==> config.mk <==
export PLATFORM = asap7
export DESIGN_NAME = ysyx_040729_imem_responder
export DESIGN_NICKNAME = d
export VERILOG_FILES = /design/src/rtl/ysyx_040729_pkg.sv /design/src/rtl/ysyx_040729_line_buffer.sv /design/src/rtl/ysyx_040729_imem_responder.sv
export SDC_FILE = /design/constraint.sdc
export NUM_CORES = 1
export LEC_CHECK = 0
export ABC_AREA = 1
export BUFFER_PORTS_ARGS = -buffer_cell BUFx2_ASAP7_75t_R
export CAP_MARGIN = 20
export CORE_MARGIN = 1
export CORE_UTILIZATION = 54
export CORNER = BC
export DETAILED_ROUTE_END_ITERATION = 12
export PLACE_DENSITY = 0.8
export SLEW_MARGIN = 30
export SYNTH_ARGS = -nofsm -noshare
export SYNTH_HDL_FRONTEND = slang
export SYNTH_HIERARCHICAL = 1
export SYNTH_MINIMUM_KEEP_SIZE = 0
export SYNTH_SLANG_ARGS = --single-unit
==> constraint.sdc <==
# times in ps, capacitances in fF
create_clock -name clock -period 470 [get_ports clock]
set_clock_uncertainty 15 [all_clocks]
set_input_delay 94 -clock clock [delete_from_list [all_inputs] [get_ports clock]]
set_output_delay 94 -clock clock [all_outputs]
set_load 0.5 [all_outputs]
==> src/rtl/ysyx_040729_pkg.sv <==
// ---------------------------------------------------------------------------
// ysyx_040729_pkg
// Shared definitions for the instruction-fetch responder:
//   - state_e          : responder FSM states (IDLE, REQ, DRAIN)
//   - LINE_OFF_W       : byte-offset bits inside one 64-bit buffered line
//   - HALF_SEL_BIT     : address bit that picks the upper/lower instruction
//   - ERR_INST_DEFAULT : word returned with fetch_err (decodes as illegal)
// ---------------------------------------------------------------------------
package ysyx_040729_pkg;

    typedef enum logic [1:0] {
        IDLE  = 2'd0,   // serving hits / errors, launching misses
        REQ   = 2'd1,   // miss outstanding, result will fill the line buffer
        DRAIN = 2'd2    // request abandoned, waiting out its ack
    } state_e;

    localparam int unsigned LINE_OFF_W   = 3;
    localparam int unsigned HALF_SEL_BIT = 2;

    localparam logic [31:0] ERR_INST_DEFAULT = 32'h0000_0000;

endpackage

==> src/rtl/ysyx_040729_line_buffer.sv <==
// ---------------------------------------------------------------------------
// ysyx_040729_line_buffer
// Single-line fetch buffer: one valid bit, one full-width line tag and one
// 64-bit line of two instructions. Looks up a tag combinationally and returns
// the selected instruction half.
// Ports:
//   clock, reset   system clock, synchronous active-high reset
//   inval_i        drop the buffered line this edge; also masks hit_o now
//   fill_en_i      write fill_tag_i / fill_data_i and mark the line valid
//   fill_tag_i     line tag to store
//   fill_data_i    line data, instruction @+0 in [31:0], @+4 in [63:32]
//   lookup_tag_i   tag of the current fetch address
//   half_sel_i     address bit 2 of the current fetch
//   hit_o          buffered line matches lookup_tag_i
//   rdata_o        selected instruction of the buffered line
// ---------------------------------------------------------------------------
module ysyx_040729_line_buffer
    import ysyx_040729_pkg::*;
#(
    parameter int unsigned TAG_W      = 61,
    parameter int unsigned LINE_WIDTH = 64,
    parameter int unsigned INST_WIDTH = 32
) (
    input  logic                  clock,
    input  logic                  reset,
    input  logic                  inval_i,
    input  logic                  fill_en_i,
    input  logic [TAG_W-1:0]      fill_tag_i,
    input  logic [LINE_WIDTH-1:0] fill_data_i,
    input  logic [TAG_W-1:0]      lookup_tag_i,
    input  logic                  half_sel_i,
    output logic                  hit_o,
    output logic [INST_WIDTH-1:0] rdata_o
);

    logic                  valid_q;
    logic [TAG_W-1:0]      tag_q;
    logic [LINE_WIDTH-1:0] data_q;

    // NOTE: sequential state is written with <= so every flop samples the
    // pre-edge values of its neighbours, independent of block ordering.
    always_ff @(posedge clock) begin
        if (reset) begin
            valid_q <= 1'b0;
        end else if (inval_i) begin
            valid_q <= 1'b0;
        end else if (fill_en_i) begin
            valid_q <= 1'b1;
        end
    end

    // NOTE: tag and data have no reset; valid_q qualifies every use of them,
    // so clearing valid_q alone is enough and keeps the storage plain flops.
    always_ff @(posedge clock) begin
        if (fill_en_i && !inval_i) begin
            tag_q  <= fill_tag_i;
            data_q <= fill_data_i;
        end
    end

    // An invalidate in the same cycle forces a miss before the flop clears.
    assign hit_o   = valid_q && (tag_q == lookup_tag_i) && !inval_i;
    assign rdata_o = half_sel_i ? data_q[LINE_WIDTH-1:INST_WIDTH]
                                : data_q[INST_WIDTH-1:0];

endmodule

==> src/rtl/ysyx_040729_imem_responder.sv <==
// ---------------------------------------------------------------------------
// ysyx_040729_imem_responder
// Responder end of the core's instruction-fetch port. Hits in the one-line
// buffer answer in the same cycle; misses issue one req/ack line read to the
// backing instruction memory, fill the buffer and answer the cycle after.
// Misaligned PCs and memory timeouts answer with fetch_err and ERR_INST.
// Ports:
//   clock, reset   system clock, synchronous active-high reset
//   if_valid       core fetch request
//   if_addr        fetch PC, stable until handshake
//   if_ready       instruction (or error) valid this cycle
//   if_data_read   instruction for if_addr while if_ready
//   fetch_err      qualifies if_ready: misaligned PC or memory timeout
//   flush          invalidate the line buffer
//   mem_req        backing read request, held until mem_ack
//   mem_addr       line-aligned read address, stable while mem_req
//   mem_ack        one-cycle pulse, mem_rdata valid
//   mem_rdata      64-bit line, little-endian instruction order
// ---------------------------------------------------------------------------
module ysyx_040729_imem_responder
    import ysyx_040729_pkg::*;
#(
    parameter int unsigned           ADDR_WIDTH = 64,
    parameter int unsigned           INST_WIDTH = 32,
    parameter int unsigned           LINE_WIDTH = 64,
    parameter int unsigned           TIMEOUT    = 256,
    parameter logic [INST_WIDTH-1:0] ERR_INST   = ERR_INST_DEFAULT
) (
    input  logic                  clock,
    input  logic                  reset,
    input  logic                  if_valid,
    input  logic [ADDR_WIDTH-1:0] if_addr,
    output logic                  if_ready,
    output logic [INST_WIDTH-1:0] if_data_read,
    output logic                  fetch_err,
    input  logic                  flush,
    output logic                  mem_req,
    output logic [ADDR_WIDTH-1:0] mem_addr,
    input  logic                  mem_ack,
    input  logic [LINE_WIDTH-1:0] mem_rdata
);

    localparam int unsigned     TAG_W    = ADDR_WIDTH - LINE_OFF_W;
    localparam int unsigned     CNT_W    = (TIMEOUT > 1) ? $clog2(TIMEOUT) : 1;
    localparam logic [CNT_W-1:0] CNT_LAST = CNT_W'(TIMEOUT - 1);

    state_e           state_q, state_d;
    logic [TAG_W-1:0] req_tag_q, req_tag_d;
    logic [CNT_W-1:0] wait_cnt_q, wait_cnt_d;

    logic [TAG_W-1:0]      if_tag;
    logic                  misaligned;
    logic                  timeout;
    logic                  buf_hit;
    logic [INST_WIDTH-1:0] buf_rdata;
    logic                  fill_en;
    logic                  buf_inval;
    logic                  rsp_ready;
    logic                  rsp_err;
    logic [INST_WIDTH-1:0] rsp_data;

    assign if_tag     = if_addr[ADDR_WIDTH-1:LINE_OFF_W];
    assign misaligned = |if_addr[1:0];

    // Last allowed wait cycle with no ack: give up on this request.
    assign timeout = (state_q == REQ) && (wait_cnt_q == CNT_LAST) && !mem_ack;

    // A timed-out miss leaves nothing trustworthy to hit on afterwards.
    assign buf_inval = flush || timeout;

    ysyx_040729_line_buffer #(
        .TAG_W      (TAG_W),
        .LINE_WIDTH (LINE_WIDTH),
        .INST_WIDTH (INST_WIDTH)
    ) u_line_buffer (
        .clock        (clock),
        .reset        (reset),
        .inval_i      (buf_inval),
        .fill_en_i    (fill_en),
        .fill_tag_i   (req_tag_q),
        .fill_data_i  (mem_rdata),
        .lookup_tag_i (if_tag),
        .half_sel_i   (if_addr[HALF_SEL_BIT]),
        .hit_o        (buf_hit),
        .rdata_o      (buf_rdata)
    );

    // NOTE: every signal assigned here gets a default first, so no path
    // leaves a value unassigned and no latch is inferred.
    always_comb begin
        state_d    = state_q;
        req_tag_d  = req_tag_q;
        wait_cnt_d = wait_cnt_q;
        fill_en    = 1'b0;
        rsp_ready  = 1'b0;
        rsp_err    = 1'b0;
        rsp_data   = '0;

        case (state_q)
            IDLE: begin
                if (if_valid) begin
                    if (misaligned) begin
                        rsp_ready = 1'b1;
                        rsp_err   = 1'b1;
                        rsp_data  = ERR_INST;
                    end else if (buf_hit) begin
                        rsp_ready = 1'b1;
                        rsp_data  = buf_rdata;
                    end else begin
                        state_d    = REQ;
                        req_tag_d  = if_tag;
                        wait_cnt_d = '0;
                    end
                end
            end

            REQ: begin
                if (wait_cnt_q != CNT_LAST) begin
                    wait_cnt_d = wait_cnt_q + 1'b1;
                end
                if (mem_ack) begin
                    // A flush racing the ack discards the now-stale line.
                    fill_en = !flush;
                    state_d = IDLE;
                end else if (timeout) begin
                    rsp_ready = if_valid;
                    rsp_err   = if_valid;
                    rsp_data  = if_valid ? ERR_INST : '0;
                    state_d   = DRAIN;
                end else if (flush) begin
                    state_d = DRAIN;
                end
            end

            DRAIN: begin
                // The request stays up until the memory answers; its data is dropped.
                if (mem_ack) begin
                    state_d = IDLE;
                end
            end

            default: begin
                state_d = IDLE;
            end
        endcase
    end

    always_ff @(posedge clock) begin
        if (reset) begin
            state_q    <= IDLE;
            req_tag_q  <= '0;
            wait_cnt_q <= '0;
        end else begin
            state_q    <= state_d;
            req_tag_q  <= req_tag_d;
            wait_cnt_q <= wait_cnt_d;
        end
    end

    // Outputs are held quiet while reset is asserted, even mid-request.
    assign if_ready     = rsp_ready && !reset;
    assign fetch_err    = rsp_err && !reset;
    assign if_data_read = reset ? '0 : rsp_data;
    assign mem_req      = (state_q != IDLE) && !reset;
    assign mem_addr     = reset ? '0 : {req_tag_q, {LINE_OFF_W{1'b0}}};

endmodule

==> results.py, run 1 <==
metrics = {
    "outcome": {
        "outcome": "completed",
    },
    "sta": {
        "drv_slew": 0,
        "setup_tns_ps": 0,
        "fin_crit_sh": 0.982,
        "relSlewSlack": 0.438,
        "fmax_ghz": 2.17,
        "tightestPinTransition_ps": 180,
        "post-route-min-period_ps": 462,
        "hold_violations": 0,
        "setup_violations": 0,
        "hold_ws_ps": 21.6,
    },
    "worst_setup_path": {
        "cp_max_fo": 32,
        "critPathCaptureType": "output port",
        "startpoint": "state_q[0]",
        "required_ps": 361,
        "crit_path_start_kind": "register",
        "worstReg2RegStart": "wait_cnt_q[6]",
        "arrival_ps": 353,
        "crit_type": "register to output port",
    },
    "clocking": {
        "htreeDepth": 4,
        "numClockSinks": 197,
        "clock_latency_ps": 66,
        "ctsLongestPathBuffers": 2,
        "cts.clk_slew.worst_paths_ps": 15,
        "cts_made_buffers": 17,
        "cts_tree": "built",
        "cts-root-buf": "BUFx4",
    },
    "logic_synthesis": {
        "syn-cell-area_um2": 146,
        "yosys-top-cells-area": "DFFHQNx1, NOR2x1, OA21x2, NAND2x1, AOI21x1",
        "synth_top_area_cell": "DFFHQNx1",
        "avgSynthCellArea_um2": 0.124,
        "yosys_register_bits": 197,
        "synth_top_area_share": 0.392,
        "synth-seq-area-share": 0.392,
        "synth_cell_types": 25,
        "yosys_warnings": 33,
        "synth_cells": 1181,
    },
    "layout": {
        "n_antenna_cell": 0,
        "drive_gt1_frac": 0.362,
        "area_delta_synth_final_pct": 16.1,
        "final_cell_mix": "BUFx2, DFFHQNx1, NOR2x1",
        "nets": 1515,
        "final_common_cell": "BUFx2",
    },
    "global_routing": {
        "overflow": 0,
        "grt_pass1_vias": 9532,
        "grt.total_usage": 0.105,
        "grt_pass1_wl_mm": 4.68,
        "grt_max_degree": 64,
    },
    "floorplan": {
        "dieArea_um2": 341,
        "die_h_um": 18.5,
        "pin_count": 232,
        "fp.dieW_um": 18.5,
        "start_util": 0.550,
        "fp-row-count": 60,
        "core_um2": 266,
    },
    "detailed_routing": {
        "first_iter_violations": 193,
        "wl_m4_um": 284,
        "drc": 0,
        "via_per_inst": 6.72,
        "first_pass_iters": 4,
        "finalWirelength_mm": 3.01,
        "wl_m3_mm": 1.36,
        "vias": 10181,
        "detail-route-antenna-nets": 0,
        "drt-m2-wl_mm": 1.21,
        "wire_per_inst_um": 1.99,
    },
    "place": {
        "place.gp.congestion": 0.563,
        "dp_hpwl_mm": 2.30,
        "portBuffers": 228,
    },
    "power": {
        "power_density_mw_per_mm2": 10900,
        "leakage_nw": 108,
        "ir_drop_uv": 4270,
    },
    "job": {
        "cap_viol_max_count": 0,
    },
    "min_path": {
        "min_from": "wait_cnt_q[7]",
        "hp-class": "register to register",
    },
}
worst max-delay path: stages (launching register included):
cell,delay [ps]
DFFHQNx2,46
INVx3,10
NAND2x2,15
NOR2x2,11
INVx2,10
NOR2x2,9
AO21x2,21
NOR2x1,8
AND2x2,15
NAND2x1,7
NOR2x1,8
NAND2x1,7
NOR2x1,8
NAND2x1,8
NOR2x1,9
AND3x1,21
BUFx10,19
AND3x1,24
BUFx2,13
cells in the mapped netlist, drive strengths merged:
cell type / count
INV: 115
OA21: 157
AOI22: 9
BUF: 75
XOR2: 20
NAND2: 152
AO21: 69
TIELO: 1
AND4: 1
OAI21: 16
OR2: 1
NOR2: 195
OAI22: 1
NAND3: 6
AOI21: 74
AND2: 24
AND3: 66
DFFHQN: 197
NOR3: 2
repair_timing:
| action | in CTS | in global routing |
|---|---|---|
| pin swaps | 1 | 13 |
| setup buffers | 3 | 5 |
| endpoints found under the hold margin | 0 | 0 |
| gates resized for setup | 8 | 5 |
| hold buffers | 0 | 0 |
| endpoints found under the setup margin | 33 | 33 |
registers in the layout (all words and copies together) (netlist names):
register / count
state_q: 2
u_line_buffer/tag_q: 61
wait_cnt_q: 8
u_line_buffer/valid_q: 1
u_line_buffer/data_q: 64
req_tag_q: 61
report_power, final:
group          internal (mW)  switching [mW]  leakage (nW)
logic                  0.225           0.177          72.1
registers              0.780          0.0828          29.8
clock network          0.323           0.264          5.84
total                   1.33           0.524           108
per-stage QoR:
step / util / instance area [um2] / setup WS, ps / instances / total power [mW]
final: 0.639 / 170 / 8.47 / 1514 / 1.85
after global routing: 0.639 / 170 / -0.537 / 1514 / 1.90
after CTS: 0.637 / 169 / 2.76 / 1509 / 1.86
after detailed placement: 0.610 / 162 / 32.9 / 1475 / 1.28
after global placement: 0.610 / 162 / 41.0 / 1475 / 1.28
after floorplan: - / 146 / 65.0 / 1183 / 1.21
per-layer routing:
metal	vias up	GRT usage	share of wire
M7	-	0	0
M6	0	0	0
M5	0	0.0402	0.050
M4	147	0.0380	0.094
M3	515	0.195	0.45
M2	5346	0.245	0.40
M1	4173	-	-
area by class of cell:
type / count / area, um2
tie: 3 / 0.131
clock inverter: 9 / 1.53
sequential: 197 / 57.5
fill: 1525 / 96.0
timing repair buffer: 255 / 19.7
clock buffer: 22 / 5.03
inverter: 115 / 5.10
multi-input combinational: 793 / 77.5
tap: 120 / 3.50
final timing paths:
path / to / cells after the start / slack (ps)
hold / removal: wait_cnt_q[7] / 1 / 22
setup / recovery: if_data_read[26] / 18 / 8
hold reg to reg: wait_cnt_q[7] / 1 / 22
setup reg to reg: req_tag_q[31] / 20 / 107
kinds of logic (layout without fill, tap and decap cells):
| logic type | after synthesis | count (layout) | synth area share |
|---|---|---|---|
| flip-flops | 197 | 197 | 0.392 |
| buffers and inverters | 190 | 401 | 0.0794 |
| AO/OA/AOI/OAI | 326 | 326 | 0.232 |
| other | 1 | 3 | 0.000299 |
| AND/OR/NAND/NOR | 447 | 447 | 0.274 |
| XOR/XNOR | 20 | 20 | 0.0219 |
Note: power is estimated with default switching activity, not from simulation.
==> run 2: changes to the inputs <==
--- a/config.mk
+++ b/config.mk
@@ -12,7 +12,7 @@
 export CORE_UTILIZATION = 54
 export CORNER = BC
 export DETAILED_ROUTE_END_ITERATION = 12
-export PLACE_DENSITY = 0.8
+export PLACE_DENSITY = 0.86
 export SLEW_MARGIN = 30
 export SYNTH_ARGS = -nofsm -noshare
 export SYNTH_HDL_FRONTEND = slang
==> run 2 against run 1 <==
Sequential cell count unchanged; hold slack improved by 0.060 ps; combinational power about the same; first-iteration DRC count increased by 1.0%; maximum frequency increased by 0.21%; design area increased by 0.24%; die area unchanged; via count increased by 0.81%; clock power decreased by 7.8%; largest power group unchanged.
==> results.py, run 2 (same netlist as run 1, synthesis figures left out) <==
metrics = {
    "global_routing": {
        "grt.total_usage": 0.105,
        "overflow": 0,
        "grt_max_degree": 84,
        "grt_pass1_vias": 9454,
        "grt_pass1_wl_mm": 4.69,
    },
    "detailed_routing": {
        "wire_per_inst_um": 1.98,
        "drt-m2-wl_mm": 1.19,
        "finalWirelength_mm": 3.00,
        "detail-route-antenna-nets": 0,
        "wl_m4_um": 293,
        "vias": 10263,
        "first_iter_violations": 195,
        "drc": 0,
        "wl_m3_mm": 1.37,
        "via_per_inst": 6.80,
        "first_pass_iters": 4,
    },
    "floorplan": {
        "pin_count": 232,
        "start_util": 0.550,
        "core_um2": 266,
        "dieArea_um2": 341,
        "die_h_um": 18.5,
        "fp.dieW_um": 18.5,
        "fp-row-count": 60,
    },
    "sta": {
        "post-route-min-period_ps": 461,
        "hold_violations": 0,
        "setup_violations": 0,
        "setup_tns_ps": 0,
        "drv_slew": 0,
        "fin_crit_sh": 0.980,
        "hold_ws_ps": 21.6,
        "fmax_ghz": 2.17,
        "relSlewSlack": 0.528,
        "tightestPinTransition_ps": 151,
        "rsz0062_at_grt": "yes",
    },
    "power": {
        "total_power_mw": 1.80,
        "power_density_mw_per_mm2": 10600,
        "ir_drop_uv": 5380,
        "leakage_nw": 107,
    },
    "worst_setup_path": {
        "r2r_cells": 20,
        "critPathCaptureType": "output port",
        "cp_max_fo": 32,
        "rrSetupSlack_ps": 91,
        "crit_path_start_kind": "register",
        "arrival_ps": 352,
        "r2r_end": "req_tag_q[1]",
        "startpoint": "state_q[0]",
        "critPathCapture": "if_data_read[30]",
        "crit_type": "register to output port",
        "required_ps": 361,
        "worstReg2RegStart": "wait_cnt_q[6]",
    },
    "layout": {
        "drive_gt1_frac": 0.360,
        "fin_util": 0.640,
        "nets": 1510,
        "largest_reg_flops": 64,
        "top_regs": "u_line_buffer/data_q: 64 flops, req_tag_q: 61 flops, u_line_buffer/tag_q: 61 flops",
        "n_antenna_cell": 0,
        "area_delta_synth_final_pct": 16.3,
        "largest_register": "u_line_buffer/data_q",
        "final_cell_mix": "BUFx2, DFFHQNx1, NOR2x1",
        "final_common_cell": "BUFx2",
    },
    "clocking": {
        "cts_made_buffers": 17,
        "cts_tree": "built",
        "cts.clk_slew.worst_paths_ps": 16,
        "cts_hold_buf": 0,
        "clock_latency_ps": 67,
        "htreeDepth": 4,
        "cts-root-buf": "BUFx4",
        "numClockSinks": 197,
        "ctsLongestPathBuffers": 2,
    },
    "outcome": {
        "outcome": "completed",
    },
    "place": {
        "place.gp.congestion": 0.555,
        "dp_hpwl_mm": 2.24,
        "portBuffers": 228,
    },
    "min_path": {
        "hp-class": "register to register",
    },
    "job": {
        "cap_viol_max_count": 0,
    },
}
## run 2: changes by cell type in the layout (fill, tap and decap cells not counted), sizes merged
cell and delta:
INV -2, BUF -9, CKINVDC +7
## run 2: worst max-delay path: stages, from the launching register on
cell,delay (ps)
DFFHQNx2,44
INVx2,11
NAND2x2,16
NOR2x2,13
INVx2,10
NOR2x2,9
AO21x2,21
NOR2x1,8
AND2x2,15
NAND2x1,7
NOR2x1,8
NAND2x1,8
NOR2x1,9
NAND2x1,7
NOR2x1,9
AND3x1,20
BUFx10,19
AND3x1,23
BUFx2,13
## run 2: how the worst min path moves through the flow
stage                  startpoint             to  slack (ps)  cells after the start
finish              wait_cnt_q[7]  wait_cnt_q[7]          22                      1
global route        wait_cnt_q[7]  wait_cnt_q[7]          23                      1
CTS                 wait_cnt_q[7]  wait_cnt_q[7]          22                      1
detailed placement  wait_cnt_q[7]  wait_cnt_q[7]          21                      1
global placement    wait_cnt_q[7]  wait_cnt_q[7]          21                      1
floorplan           wait_cnt_q[7]  wait_cnt_q[7]          20                      1
## run 2: final cells by class
| class | instances | area, um2 |
|---|---|---|
| inverter | 115 | 5.09 |
| clock buffer | 18 | 3.48 |
| tap | 120 | 3.50 |
| fill | 1375 | 95.6 |
| clock inverter | 14 | 3.76 |
| timing repair buffer | 250 | 19.4 |
| sequential | 197 | 57.5 |
| multi-input combinational | 793 | 77.5 |
| tie | 3 | 0.131 |
## run 2: report_power, final
part / switching (mW) / internal [mW]
combinational: 0.177 / 0.224
sequential: 0.0833 / 0.779
clock: 0.298 / 0.243
## run 2: timing repair
item,4_1_cts,5_1_grt
resized for setup,7,17
setup buffers,3,6
pin swaps,1,22
setup endpoints to repair,33,33
## run 2: through the flow
stage | std cells | worst slack, ps | instance area, um2
2_1_floorplan | 1183 | 65.0 | 146
3_3_place_gp | 1469 | 42.7 | 162
3_5_place_dp | 1469 | 35.9 | 162
4_1_cts | 1504 | 0.125 | 169
5_1_grt | 1510 | -2.45 | 170
6_report | 1510 | 9.45 | 170
## run 2: per-layer routing
metal,global-route usage,share of wire
M3,0.195,0.46
M7,0,0
M2,0.250,0.40
M4,0.0351,0.098
M6,0,0
M5,0.0343,0.048
==> run 3: changes to the inputs <==
--- a/config.mk
+++ b/config.mk
@@ -12,7 +12,7 @@
 export CORE_UTILIZATION = 54
 export CORNER = BC
 export DETAILED_ROUTE_END_ITERATION = 12
-export PLACE_DENSITY = 0.86
+export PLACE_DENSITY = 0.85
 export SLEW_MARGIN = 30
 export SYNTH_ARGS = -nofsm -noshare
 export SYNTH_HDL_FRONTEND = slang
==> run 3 against run 2 <==
Register-to-register slack about the same; critical path type unchanged; sequential cell count unchanged; largest power group unchanged; design area decreased by 0.58%; sequential share of layout area increased by 0.20 points; routed wire length increased by 0.90%; count of clock-buffer cells in the layout decreased by 1; maximum frequency increased by 0.48%; core utilization decreased by 0.37 points; critical endpoint unchanged; die area unchanged; non-clock buffer count increased by 3.
==> results.py, run 3 (same netlist as run 1, synthesis figures left out) <==
metrics = {
    "layout": {
        "drive_gt1_frac": 0.361,
        "area_delta_synth_final_pct": 15.7,
        "nets": 1513,
        "top_regs": "u_line_buffer/data_q: 64 flops, req_tag_q: 61 flops, u_line_buffer/tag_q: 61 flops",
        "fin_util": 0.637,
        "final_cell_mix": "BUFx2, DFFHQNx1, NOR2x1",
        "n_antenna_cell": 0,
        "final_common_cell": "BUFx2",
        "largest_register": "u_line_buffer/data_q",
        "largest_reg_flops": 64,
    },
    "worst_setup_path": {
        "worst_path_max_delay_cell": "DFFHQNx2",
        "critPathCaptureType": "output port",
        "crit_path_start_kind": "register",
        "cp_max_fo": 32,
        "arrival_ps": 349,
        "required_ps": 361,
        "crit_type": "register to output port",
        "path_buf_inv": 4,
        "cpPeakStageDelay_ps": 46,
        "cpLargestDelayFamily": "simple AND/OR/NAND/NOR gates",
        "crit_top_cell": "NOR2x1",
        "crit_chain": "INVx3 > NAND2x2 > NOR2x2 > INVx2 > NOR2x2 > AO21x2 > NOR2x1 > AND2x2 > NAND2x1 > NOR2x1 > NAND2x1 > NOR2x1 > NAND2x1 > NOR2x1 > AND3x1 > BUFx10 > AND3x1 > BUFx2",
    },
    "outcome": {
        "outcome": "completed",
    },
    "detailed_routing": {
        "drc": 0,
        "vias": 10218,
        "detail-route-antenna-nets": 0,
        "wire_per_inst_um": 2.00,
        "first_iter_violations": 175,
        "first_pass_iters": 6,
        "via_per_inst": 6.76,
        "finalWirelength_mm": 3.02,
    },
    "clocking": {
        "clock_latency_ps": 65,
        "cts_tree": "built",
        "ctsLongestPathBuffers": 2,
        "cts_made_buffers": 17,
        "cts.clk_slew.worst_paths_ps": 14,
        "numClockSinks": 197,
        "cts_hold_buf": 0,
        "htreeDepth": 4,
        "cts-root-buf": "BUFx4",
    },
    "global_routing": {
        "grt_max_degree": 65,
        "overflow": 0,
        "grt.total_usage": 0.106,
        "grt_pass1_wl_mm": 4.68,
        "grt_pass1_vias": 9527,
    },
    "floorplan": {
        "fp.dieW_um": 18.5,
        "start_util": 0.550,
        "pin_count": 232,
        "dieArea_um2": 341,
        "fp-row-count": 60,
        "core_um2": 266,
        "die_h_um": 18.5,
    },
    "power": {
        "ir_drop_uv": 4750,
        "leakage_nw": 106,
        "total_power_mw": 1.77,
        "power_density_mw_per_mm2": 10500,
    },
    "min_path": {
        "hp-class": "register to register",
    },
    "place": {
        "portBuffers": 228,
        "dp_hpwl_mm": 2.29,
        "place.gp.congestion": 0.562,
    },
    "sta": {
        "fmax_ghz": 2.18,
        "rsz0062_at_grt": "yes",
        "drv_slew": 0,
        "relSlewSlack": 0.654,
        "post-route-min-period_ps": 458,
        "setup_tns_ps": 0,
        "fin_crit_sh": 0.975,
        "hold_violations": 0,
        "setup_violations": 0,
        "tightestPinTransition_ps": 111,
    },
    "job": {
        "cap_viol_max_count": 0,
    },
}
-- run 3: cell count changes in the layout (fill, tap and decap cells not counted), sizes merged --
cell / change
CKINVDC: -4
BUF: +2
INV: +4
-- run 3: repair_timing --
action                                  CTS  global route
setup buffers                             3             5
gates resized for setup                   8            13
pin swaps                                 1            17
cloned                                    0             0
endpoints found under the setup margin   33            33
-- run 3: through the flow --
step                area (um2)  cells  setup slack [ps]  hold WS (ps)
floorplan                  146   1183              65.0          19.7
global placement           162   1473              42.8          21.2
detailed placement         162   1473              35.9          21.1
CTS                        169   1507              3.45          21.4
global route               169   1512             -2.80          22.0
finish                     169   1512              11.7          21.2
-- run 3: worst paths after layout --
| kind | start | endpoint | slack (ps) | cells past startpoint |
|---|---|---|---|---|
| max | state_q[0] | if_data_read[30] | 12 | 18 |
| min reg2reg | wait_cnt_q[7] | wait_cnt_q[7] | 21 | 1 |
| min | wait_cnt_q[7] | wait_cnt_q[7] | 21 | 1 |
| max reg2reg | state_q[0] | req_tag_q[7] | 92 | 21 |
-- run 3: cell type report --
| cell class | instances | area [um2] |
|---|---|---|
| clock buffer | 17 | 3.37 |
| clock inverter | 14 | 2.73 |
| fill | 1375 | 96.6 |
| inverter | 115 | 5.10 |
| multi-input combinational | 793 | 77.5 |
| sequential | 197 | 57.5 |
| tap | 120 | 3.50 |
| tie | 3 | 0.131 |
| timing repair buffer | 253 | 19.5 |
-- run 3: routing by layer --
metal,wire length (um),up-vias,GRT usage
M7,0,-,0
M6,0,0,0
M5,145,2,0.0365
M4,273,133,0.0340
M3,1420,548,0.203
M2,1180,5366,0.246
M1,-,4169,-
-- run 3: power breakdown --
part | switching, mW | internal, mW | total (mW)
registers | 0.0833 | 0.780 | 0.863
clock network | 0.277 | 0.230 | 0.507
logic | 0.178 | 0.224 | 0.402
